$ cat src/rtl/sparc_exu_div_yreg_ctl.sv
// Y-register write-select control: WRY/MULScc pipelines, per-thread select priority and busy tracking.
// Optional build macro YREG_COLL_CHK_EN adds a sticky same-thread collision flag.
module sparc_exu_div_yreg_ctl (
  input  logic       clk,
  input  logic       rst_l,
  input  logic       se,
  input  logic [3:0] ecl_thr_e,
  input  logic       wry_vld_e,
  input  logic       mulscc_vld_e,
  input  logic       byp_rs1_0_e,
  input  logic       kill_m,
  input  logic       flush_w,
  input  logic       mul_ywr_vld_g,
  input  logic [3:0] mul_thr_g,
  output logic [3:0] ecl_div_yreg_wen_w,
  output logic [3:0] ecl_div_yreg_wen_g,
  output logic [3:0] ecl_div_yreg_shift_g,
  output logic [3:0] ecl_div_yreg_wen_l,
  output logic       ecl_div_yreg_data_31_g,
  output logic [3:0] ecl_yreg_busy,
  output logic       ecl_yreg_coll_err
);

  logic       unused_se;
  logic       e_thr_any;
  logic       wry_e, mulscc_e;

  logic       wry_vld_m_q,  wry_vld_w_q,  wry_vld_w2_q;
  logic       wry_vld_w_d,  wry_vld_w2_d;
  logic [3:0] wry_thr_m_q,  wry_thr_w_q,  wry_thr_w2_q;

  logic       msc_vld_m_q,  msc_vld_w_q,  msc_vld_g_q;
  logic       msc_vld_w_d,  msc_vld_g_d;
  logic [3:0] msc_thr_m_q,  msc_thr_w_q,  msc_thr_g_q;
  logic       msc_rs1_m_q,  msc_rs1_w_q,  msc_rs1_g_q;

  logic [3:0] raw_wen_w, raw_wen_g, raw_shift;

  assign unused_se = se;

  // An all-zero thread select is dropped at E; WRY wins when both valids are set.
  assign e_thr_any = |ecl_thr_e;
  assign wry_e     = wry_vld_e & e_thr_any;
  assign mulscc_e  = mulscc_vld_e & ~wry_vld_e & e_thr_any;

  assign wry_vld_w_d  = wry_vld_m_q & ~kill_m;
  assign wry_vld_w2_d = wry_vld_w_q & ~flush_w;
  assign msc_vld_w_d  = msc_vld_m_q & ~kill_m;
  assign msc_vld_g_d  = msc_vld_w_q & ~flush_w;

  always_ff @(posedge clk or negedge rst_l) begin
    if (!rst_l) begin
      wry_vld_m_q  <= 1'b0;
      wry_vld_w_q  <= 1'b0;
      wry_vld_w2_q <= 1'b0;
      wry_thr_m_q  <= 4'h0;
      wry_thr_w_q  <= 4'h0;
      wry_thr_w2_q <= 4'h0;
      msc_vld_m_q  <= 1'b0;
      msc_vld_w_q  <= 1'b0;
      msc_vld_g_q  <= 1'b0;
      msc_thr_m_q  <= 4'h0;
      msc_thr_w_q  <= 4'h0;
      msc_thr_g_q  <= 4'h0;
      msc_rs1_m_q  <= 1'b0;
      msc_rs1_w_q  <= 1'b0;
      msc_rs1_g_q  <= 1'b0;
    end else begin
      wry_vld_m_q  <= wry_e;
      wry_vld_w_q  <= wry_vld_w_d;
      wry_vld_w2_q <= wry_vld_w2_d;
      wry_thr_m_q  <= ecl_thr_e;
      wry_thr_w_q  <= wry_thr_m_q;
      wry_thr_w2_q <= wry_thr_w_q;
      msc_vld_m_q  <= mulscc_e;
      msc_vld_w_q  <= msc_vld_w_d;
      msc_vld_g_q  <= msc_vld_g_d;
      msc_thr_m_q  <= ecl_thr_e;
      msc_thr_w_q  <= msc_thr_m_q;
      msc_thr_g_q  <= msc_thr_w_q;
      msc_rs1_m_q  <= byp_rs1_0_e;
      msc_rs1_w_q  <= msc_rs1_m_q;
      msc_rs1_g_q  <= msc_rs1_w_q;
    end
  end

  // The multiplier request is gated by reset so every select idles while rst_l is low.
  assign raw_wen_w = {4{wry_vld_w2_q}} & wry_thr_w2_q;
  assign raw_wen_g = {4{mul_ywr_vld_g & rst_l}} & mul_thr_g;
  assign raw_shift = {4{msc_vld_g_q}} & msc_thr_g_q;

  // Priority is resolved per thread, so different threads never block each other.
  assign ecl_div_yreg_wen_w     = raw_wen_w;
  assign ecl_div_yreg_wen_g     = raw_wen_g & ~raw_wen_w;
  assign ecl_div_yreg_shift_g   = raw_shift & ~raw_wen_w & ~raw_wen_g;
  assign ecl_div_yreg_wen_l     = ~(ecl_div_yreg_wen_w | ecl_div_yreg_wen_g | ecl_div_yreg_shift_g);
  assign ecl_div_yreg_data_31_g = msc_rs1_g_q & (|ecl_div_yreg_shift_g);

  // Busy covers every stage holding a live instruction, so younger ones keep it set.
  assign ecl_yreg_busy = ({4{wry_vld_m_q}}  & wry_thr_m_q)
                       | ({4{wry_vld_w_q}}  & wry_thr_w_q)
                       | ({4{wry_vld_w2_q}} & wry_thr_w2_q)
                       | ({4{msc_vld_m_q}}  & msc_thr_m_q)
                       | ({4{msc_vld_w_q}}  & msc_thr_w_q)
                       | ({4{msc_vld_g_q}}  & msc_thr_g_q);

`ifdef YREG_COLL_CHK_EN
  logic       coll_err_q, coll_err_d;
  logic [3:0] coll_multi;

  assign coll_multi = (raw_wen_w & raw_wen_g) | (raw_wen_w & raw_shift) | (raw_wen_g & raw_shift);
  assign coll_err_d = coll_err_q | (|coll_multi);

  always_ff @(posedge clk or negedge rst_l) begin
    if (!rst_l) coll_err_q <= 1'b0;
    else        coll_err_q <= coll_err_d;
  end

  assign ecl_yreg_coll_err = coll_err_q;
`else
  assign ecl_yreg_coll_err = 1'b0;
`endif

endmodule

$ cat config.mk
export PLATFORM = asap7
export DESIGN_NAME = sparc_exu_div_yreg_ctl
export DESIGN_NICKNAME = d
export VERILOG_FILES = /design/src/rtl/sparc_exu_div_yreg_ctl.sv
export SDC_FILE = /design/constraint.sdc
export NUM_CORES = 1
export LEC_CHECK = 0
export BUFFER_PORTS_ARGS = -buffer_cell BUFx2_ASAP7_75t_R
export CAP_MARGIN = 20
export CELL_PAD_IN_SITES_DETAIL_PLACEMENT = 1
export CELL_PAD_IN_SITES_GLOBAL_PLACEMENT = 1
export CORE_ASPECT_RATIO = 0.8
export CORE_UTILIZATION = 35
export CORNER = BC
export CTS_CLUSTER_SIZE = 28
export DETAILED_ROUTE_END_ITERATION = 8
export PLACE_DENSITY = 0.73
export SETUP_SLACK_MARGIN = 50.0
export SLEW_MARGIN = 20
export SYNTH_ARGS = -nofsm -noshare
export SYNTH_HDL_FRONTEND = slang
export SYNTH_SLANG_ARGS = --single-unit
export TNS_END_PERCENT = 20
$ cat constraint.sdc
# times in ps, capacitances in fF
create_clock -name clk -period 189 [get_ports clk]
set_input_delay 28.35 -clock clk [delete_from_list [all_inputs] [get_ports clk]]
set_output_delay 28.35 -clock clk [all_outputs]
set_load 2 [all_outputs]
==> qor.yml, run 1 <==
status: "complete, but fails checks"
failed_checks: "setup timing"
required_ps: 161
synth_simple_gate_area_share_pct: 21.8
cts_tree: "built"
drc: 0
ant_nets: 0
drv_slew: 0
period_share_pct: 103
clock_sink_count: 21
m3_usage_pct: 11.8
cts_max_path_buffers: 2
yosys.area_share.xor_xnor_pct: 0
cts.reportedPaths.clkPinSlew_ps: 26
yosysUniqueCellTypes: 17
cp-start-kind: "flip-flop"
horizontal_die_dimension_um: 8.88
final_layout_size_suffix_gt1_share_pct: 46.2
preCtsSetupSlack_ps: 23.4
initial_utilization_pct: 36.0
final_design_area_no_fill_um2: 19.5
layout.nets: 174
gr_m4_demand_resource_pct: 2.33
leakagePower_nw: 9.23
max_cap_viol_count: 0
setup_ws_ps: -6.24
design_power_total_uw: 313
fp-row-count: 20
ir_worst_vdd_uv: 4150
groute.usage.overall_pct: 5.45
combinational_family_with_the_most_area_after_synthesis: "simple AND/OR/NAND/NOR gates"
mappedNetlistArea_um2: 13.2
cts_htree_levels: 1
placedInstanceArea_um2: 17.9
final_core_util_pct: 53.0
global_route.usage.m2_pct: 10.1
first_pass_iters: 2
vias_per_std_cell: 4.81
grt_pass1_vias: 1024
cp_data_arrival_time_ps: 167
detail_route.iter0.violations: 9
cp-end-kind: "output pin"
final_cells: 196
grt_max_degree: 22
top_usage_layer: "M3"
syn_to_final_growth_pct: 47.1
timing.final.setup_violations: 6
criticalPathCategory: "reg2out"
crit_path_max_fanout: 8
die_h_um: 7.50
timing.critical_path.buf_inv: 2
root_buffer: "BUFx2"
place_inst: 182
worst_pin_slew_ps: 44.7
grt_setup_unrepaired: "true"
via_count: 942
yosysWarnings: 1
design.die.area_um2: 66.6
synth_compound_area_share_pct: 8.37
cp_top_family: "flip-flops"
postSynthRegisterBits: 21
synthesis.area_per_instance_um2: 0.154
report.final.hold_viol_count: 0
detailedPlacementHpwl_um: 226
hold_class: "in2reg"
tritoncts_buffers: 3
final_common_cell: "BUFx2"
synth_sequential_area_ratio_pct: 60.1
clock_skew_ps: 0.519
gp_congestion: 0.496
clk_latency_ps: 35
layout.cells.most_common_list: "BUFx2 (36), DFFASRHQNx1 (21), TIEHIx1 (21)"
crit_path_max_incr_delay_ps: 55
crit_path_cell_trace: "AND2x2 > OA222x2 > INVx1 > BUFx2"
io_buffers: 36
max-slew-margin-rel_pct: 86.0
period_needed_ps: 195
design.core.area_um2: 36.7
power-per-cell-area_mw_per_mm2: 16100
grt_first_pass_wirelength_um: 459
avgRoutedWirePerCell_um: 1.40
antennaDiodeCount: 0
maxClockFrequency_mhz: 5120
slowest_stage: "DFFASRHQNx1"
post_synth_inst_count: 86
yosys.area_share.adder_pct: 0
design.portCount: 39
postRouteWirelength_um: 275
overflow: 0
[Yosys cell counts, drive strengths merged]
cell type  number  area, µm²
AND4            1      0.117
NOR2           13       1.20
OA222           4      0.700
AND2            5      0.437
NAND2           2      0.175
OR4             5      0.525
TIELO           1     0.0437
INV            22      0.977
AND3            5      0.437
OA21            4      0.408
BUF             2      0.219
TIEHI           1     0.0437
DFFASRHQN      21       7.96
[layer usage]
layer | up-vias | wire (µm)
M1 | 386 | -
M2 | 499 | 94
M3 | 43 | 138
M4 | 14 | 28
M5 | 0 | 13
M6 | 0 | 0
M7 | - | 0
[final cells by class]
class	count	area (µm²)
timing repair buffer	48	3.83
tie	22	0.962
clock buffer	4	0.452
multi-input combinational	39	4.11
tap	40	1.17
sequential	21	7.96
inverter	22	0.991
fill	273	17.3
[through the flow]
step	hold WS [ps]	setup TNS, ps
2_1_floorplan	11.4	0
3_3_place_gp	29.4	0
3_5_place_dp	29.6	0
4_1_cts	1.32	-32.1
5_1_grt	0.179	-67.6
6_report	1.48	-30.4
[sequential cells by signal, indices dropped and copies added (netlist names)]
signal and flops:
wry_vld_m_q 1, msc_thr_w_q 4, wry_vld_w_q 1, wry_vld_w2_q 1, msc_rs1_m_q 1, msc_vld_m_q 1, msc_thr_g_q 4, msc_rs1_w_q 1
msc_rs1_g_q 1, msc_thr_m_q 4, msc_vld_g_q 1, msc_vld_w_q 1
[cells by family after synthesis]
logic type | after synthesis
buffers and inverters | 24
other | 2
AOI/OAI and AO/OA | 8
DFF | 21
and+or+nand+nor | 31
[what timing repair did]
action	in CTS	in global routing
resized for setup	9	8
pin swaps	4	2
setup endpoints to repair	21	21
endpoints found under the hold margin	10	0
hold buffers	8	0
setup buffers	2	0
[report_power, final]
part	internal (mW)	switching (mW)	total, mW
clock network	0.0574	0.0511	0.108
logic	0.0323	0.0320	0.0643
registers	0.134	0.00685	0.140
total	0.223	0.0899	0.313
[worst paths after layout]
kind                             startpoint  slack (ps)                to  cells after the start
worst max-delay path            msc_vld_g_q          -6  ecl_yreg_busy[2]                      4
worst min-delay path            byp_rs1_0_e           1       msc_rs1_m_q                      2
worst max register to register  wry_vld_m_q         121       wry_vld_w_q                      1
worst min register to register  msc_rs1_m_q          32       msc_rs1_w_q                      1
max in group asynchronous             rst_l         161    msc_thr_g_q[0]                      2
min in group asynchronous             rst_l          13       wry_vld_w_q                      2
Power figures use the tool's default switching activity.
==> run 2, diff against run 1 <==
- CTS_BUF_LIST: unset -> BUFx4_ASAP7_75t_R BUFx8_ASAP7_75t_R
==> qor.yml, run 2 (synthesis gave the netlist of run 1 again) <==
status: "complete, but fails checks"
period_needed_ps: 197  # +1.92 ps
groute.usage.overall_pct: 5.45  # about the same
timing.final.setup_violations: 7  # +1
cp_data_arrival_time_ps: 169  # +2 ps
ir_worst_vdd_uv: 3710  # -11%
cts_tree: "built"
report.final.hold_viol_count: 0  # unchanged
overflow: 0  # unchanged
via_count: 967  # +2.7%
root_buffer: "BUFx4"
worst_pin_slew_ps: 44.7  # -0.00815 ps
drv_slew: 0  # unchanged
grt_first_pass_wirelength_um: 459  # unchanged
worst_setup_path_startpoint: "wry_vld_w2_q"
horizontal_die_dimension_um: 8.88  # unchanged
place_inst: 182  # unchanged
max_cap_viol_count: 0  # unchanged
final_layout_size_suffix_gt1_share_pct: 46.6  # +0.43 points
syn_to_final_growth_pct: 47.5
grt_setup_unrepaired: "true"
clock_sink_count: 21  # unchanged
crit_path_max_incr_delay_ps: 50  # -5 ps
setup_ws_ps: -8.16  # -1.92 ps
max-slew-margin-rel_pct: 86.0  # about the same
area.sequential_um2: 7.96  # unchanged
leakagePower_nw: 9.05  # -2.0%
antennaDiodeCount: 0  # unchanged
detail_route.iter0.violations: 7  # -2
crit_path_max_fanout: 4  # -4
postRouteWirelength_um: 279  # +1.5%
slowest_stage: "DFFASRHQNx1"
clk_latency_ps: 39  # +4 ps
filler_cell_count: 276  # +1.1%
holdCritStartpoint: "wry_vld_e"
timing.critical_path.buf_inv: 2  # unchanged
design.portCount: 39  # unchanged
clock_skew_ps: 0.724  # +0.205 ps
final_common_cell: "BUFx2"
design.die.area_um2: 66.6  # unchanged
initial_utilization_pct: 36.0  # unchanged
gp_congestion: 0.496  # unchanged
multiInputGateArea_um2: 3.99  # -2.8%
drc: 0  # unchanged
failed_checks: "setup timing"
top_regs: "msc_thr_g_q: 4 flops, msc_thr_m_q: 4 flops, msc_thr_w_q: 4 flops"
required_ps: 161  # about the same
rr_startpoint: "wry_vld_w_q"
period_share_pct: 104  # +1.0 points
maxClockFrequency_mhz: 5070  # -0.97%
tritoncts_buffers: 3  # unchanged
io_buffers: 36  # unchanged
cp-start-kind: "flip-flop"
layout.cells.most_common_list: "BUFx2 (42), DFFASRHQNx1 (21), TIEHIx1 (21)"
first_pass_iters: 2  # unchanged
layout.nets: 179  # +2.9%
avgRoutedWirePerCell_um: 1.39  # -1.1%
final_cells: 201  # +2.6%
cts_htree_levels: 1  # unchanged
ant_nets: 0  # unchanged
criticalPathCategory: "reg2out"
hold_class: "in2reg"
fin_worst_hold_slack_ps: 0.974  # -0.507 ps
cp_top_family: "simple AND/OR/NAND/NOR gates"
cts_max_path_buffers: 2  # unchanged
grt_max_degree: 22  # unchanged
detailedPlacementHpwl_um: 226  # unchanged
vias_per_std_cell: 4.81  # +0.10%
power-per-cell-area_mw_per_mm2: 15200  # -5.3%
fp-row-count: 20  # unchanged
die_h_um: 7.50  # unchanged
grt_pass1_vias: 1044  # +2.0%
design.core.area_um2: 36.7  # unchanged
cp-end-kind: "output pin"
crit_path_cell_trace: "INVx2 > OR4x1 > AND4x2 > NOR2x2 > BUFx3"
cts.reportedPaths.clkPinSlew_ps: 17  # -9 ps
final_core_util_pct: 53.1  # +0.12 points
run 2: path summary, 6_finish.rpt:
path                            slack (ps)                      to  cells after the start
worst max-delay path                    -8  ecl_div_yreg_data_31_g                      5
worst min-delay path                     1             wry_vld_m_q                      2
worst max register to register         121            wry_vld_w2_q                      1
worst min register to register          33             msc_rs1_w_q                      1
max in group asynchronous              165          msc_thr_g_q[0]                      2
min in group asynchronous               10             wry_vld_w_q                      2
run 2: final cells by class:
type,count,area share (%)
multi-input combinational,39,20.5
inverter,22,5.08
tie,22,4.93
clock buffer,3,1.57
timing repair buffer,53,20.9
tap,40,5.97
clock inverter,1,0.299
sequential,21,40.8
run 2: power breakdown:
part / switching (mW) / total [mW] / internal [mW]
Sequential: 0.00649 / 0.141 / 0.134
Combinational: 0.0322 / 0.0651 / 0.0329
Clock: 0.0514 / 0.0914 / 0.0400
Total: 0.0901 / 0.297 / 0.207
run 2: layer usage:
metal,global-route usage (%),wire (µm),up-vias
M7,0,0,-
M6,0,0,0
M5,2.38,13,0
M4,2.33,28,14
M3,11.9,140,45
M2,10.0,97,512
M1,-,-,396
run 2: what timing repair did:
action / 4_1_cts / 5_1_grt
setup buffers: 2 / 0
setup endpoints to repair: 21 / 21
hold buffers: 11 / 2
endpoints found under the hold margin: 10 / 2
resized for setup: 7 / 2
gates cloned: 0 / 0
pin swaps: 4 / 0
run 2: per-stage QoR:
stage	power [mW]	setup TNS (ps)	instance area, µm²	setup slack [ps]
floorplan	0.177	0	14.1	45.9
global placement	0.201	0	17.9	24.9
detailed placement	0.202	0	17.9	23.4
CTS	0.298	-44.7	19.3	-9.09
global route	0.308	-87.1	19.5	-13.6
finish	0.297	-42.0	19.5	-8.16
==> run 3, diff against run 2 <==
- RECOVER_POWER: unset -> 100
- clock period: 189 -> 240 ps (I/O delays scaled with it)
==> qor.yml, run 3 (synthesis gave the netlist of run 1 again) <==
status: "complete, no violations"
vias_per_std_cell: 4.96  # +3.2%
die_h_um: 7.50  # unchanged
layout.nets: 172  # -3.9%
tritoncts_buffers: 3  # unchanged
cp-start-kind: "flip-flop"
top_regs: "msc_thr_g_q: 4 flops, msc_thr_m_q: 4 flops, msc_thr_w_q: 4 flops"
design.portCount: 39  # unchanged
layout.cells.most_common_list: "BUFx2 (46), INVx1 (22), DFFASRHQNx1 (21), TIEHIx1 (21), NOR2x1 (12)"
final_core_util_pct: 51.1  # -2.1 points
timing.final.setup_violations: 0  # -7
multiInputGateArea_um2: 3.99  # unchanged
fp-row-count: 20  # unchanged
ir_worst_vdd_uv: 3000  # -19%
worst_setup_path_startpoint: "wry_vld_w2_q"
antennaDiodeCount: 0  # unchanged
maxClockFrequency_mhz: 4800
final_layout_size_suffix_gt1_share_pct: 42.9  # -3.7 points
filler_cell_count: 279  # +1.1%
grt_max_degree: 17  # -23%
criticalPathCategory: "reg2out"
cts_max_path_buffers: 2  # unchanged
postRouteWirelength_um: 264  # -5.4%
overflow: 0  # unchanged
cp_top_family: "simple AND/OR/NAND/NOR gates"
rr_startpoint: "wry_vld_m_q"
initial_utilization_pct: 36.0  # unchanged
crit_path_cell_trace: "INVx1 > OR4x1 > AND4x2 > NOR2x2 > BUFx2"
final_cells: 194  # -3.5%
max-slew-margin-rel_pct: 83.6  # -2.5 points
r2r.worst_path.cells: 1  # unchanged
clk_latency_ps: 38  # about the same
grt_first_pass_wirelength_um: 440  # -4.1%
power-per-cell-area_mw_per_mm2: 12200  # -20%
period_share_pct: 86.7
horizontal_die_dimension_um: 8.88  # unchanged
avgRoutedWirePerCell_um: 1.36  # -2.0%
final_common_cell: "BUFx2"
worst_pin_slew_ps: 52.5  # +7.86 ps
area.sequential_um2: 7.96  # unchanged
gp_congestion: 0.477  # -3.8%
reg2reg_to: "wry_vld_w_q"
grt_setup_unrepaired: "true"
drv_slew: 0  # unchanged
setup_total_negative_slack_ps: 0  # +42.0 ps
clock_sink_count: 21  # unchanged
slowest_stage: "DFFASRHQNx1"
ant_nets: 0  # unchanged
first_pass_iters: 3  # +1
drc: 0  # unchanged
cts_htree_levels: 1  # unchanged
design_power_total_uw: 230  # -23%
period_needed_ps: 208
cts_tree: "built"
preCtsSetupSlack_ps: 51.9  # +28.6 ps
max_cap_viol_count: 0  # unchanged
root_buffer: "BUFx4"
detail_route.iter0.violations: 15  # +8
worstSetupPathDepth: 5  # unchanged
leakagePower_nw: 8.26  # -8.7%
cp_data_arrival_time_ps: 172  # +3 ps
place_inst: 181  # -0.55%
hold_class: "in2reg"
fin_worst_hold_slack_ps: 3.62  # +2.64 ps
clock_skew_ps: 1.44  # +0.713 ps
critical_path.endpoint: "ecl_div_yreg_data_31_g"
required_ps: 204  # +43 ps
placedInstanceArea_um2: 17.8  # -0.49%
io_buffers: 36  # unchanged
design.die.area_um2: 66.6  # unchanged
grt_pass1_vias: 1003  # -3.9%
r2r_slack_ps: 173  # +52 ps
groute.usage.overall_pct: 5.27  # -0.18 points
timing.critical_path.buf_inv: 2  # unchanged
setup_ws_ps: 31.8  # +40.0 ps
cts.reportedPaths.clkPinSlew_ps: 17  # about the same
crit_path_max_fanout: 4  # unchanged
via_count: 963  # -0.41%
design.core.area_um2: 36.7  # unchanged
crit_path_max_incr_delay_ps: 47  # -2 ps
detailedPlacementHpwl_um: 218  # -3.2%
report.final.hold_viol_count: 0  # unchanged
syn_to_final_growth_pct: 41.7
cp-end-kind: "output pin"
final_design_area_no_fill_um2: 18.8  # -3.9%
-- run 3: how the worst min path moves through the flow --
stage          cells after the start         from  slack (ps)           to
4_1_cts                            2       kill_m           3  msc_vld_w_q
2_1_floorplan                      0        rst_l          19  msc_rs1_g_q
6_report                           2       kill_m           4  msc_vld_w_q
3_5_place_dp                       1  msc_rs1_w_q          31  msc_rs1_g_q
3_3_place_gp                       1  msc_rs1_w_q          31  msc_rs1_g_q
5_1_grt                            2       kill_m           2  msc_vld_w_q
-- run 3: per-layer routing --
| layer | vias to the layer above | share of wire (%) | GRT usage (%) | wire length [µm] |
|---|---|---|---|---|
| M3 | 55 | 48 | 11.3 | 127 |
| M2 | 510 | 38 | 10.4 | 99 |
| M7 | - | 0 | 0 | 0 |
| M1 | 382 | - | - | - |
| M5 | 0 | 4.2 | 2.12 | 11 |
| M6 | 0 | 0 | 0 | 0 |
| M4 | 16 | 9.5 | 2.01 | 25 |
-- run 3: power breakdown --
group | internal, mW | total, mW | leakage, nW | switching (mW)
Clock | 0.0315 | 0.0716 | 0.261 | 0.0401
Sequential | 0.106 | 0.111 | 2.44 | 0.00495
Combinational | 0.0229 | 0.0475 | 5.57 | 0.0246
Total | 0.160 | 0.230 | 8.26 | 0.0696
-- run 3: final cells by class --
type	instances	area share, %
Inverter	22	5.13
Multi-Input combinational cell	39	21.3
Clock buffer	3	1.63
Tie cell	22	5.13
Clock inverter	1	0.311
Sequential cell	21	42.4
Timing Repair Buffer	46	17.9
Tap cell	40	6.22
-- run 3: timing repair --
item	in CTS	in global routing
endpoints found under the hold margin	10	0
setup endpoints to repair	13	17
pin swaps	2	3
resized for setup	1	0
hold buffers	6	0
setup buffers	2	1
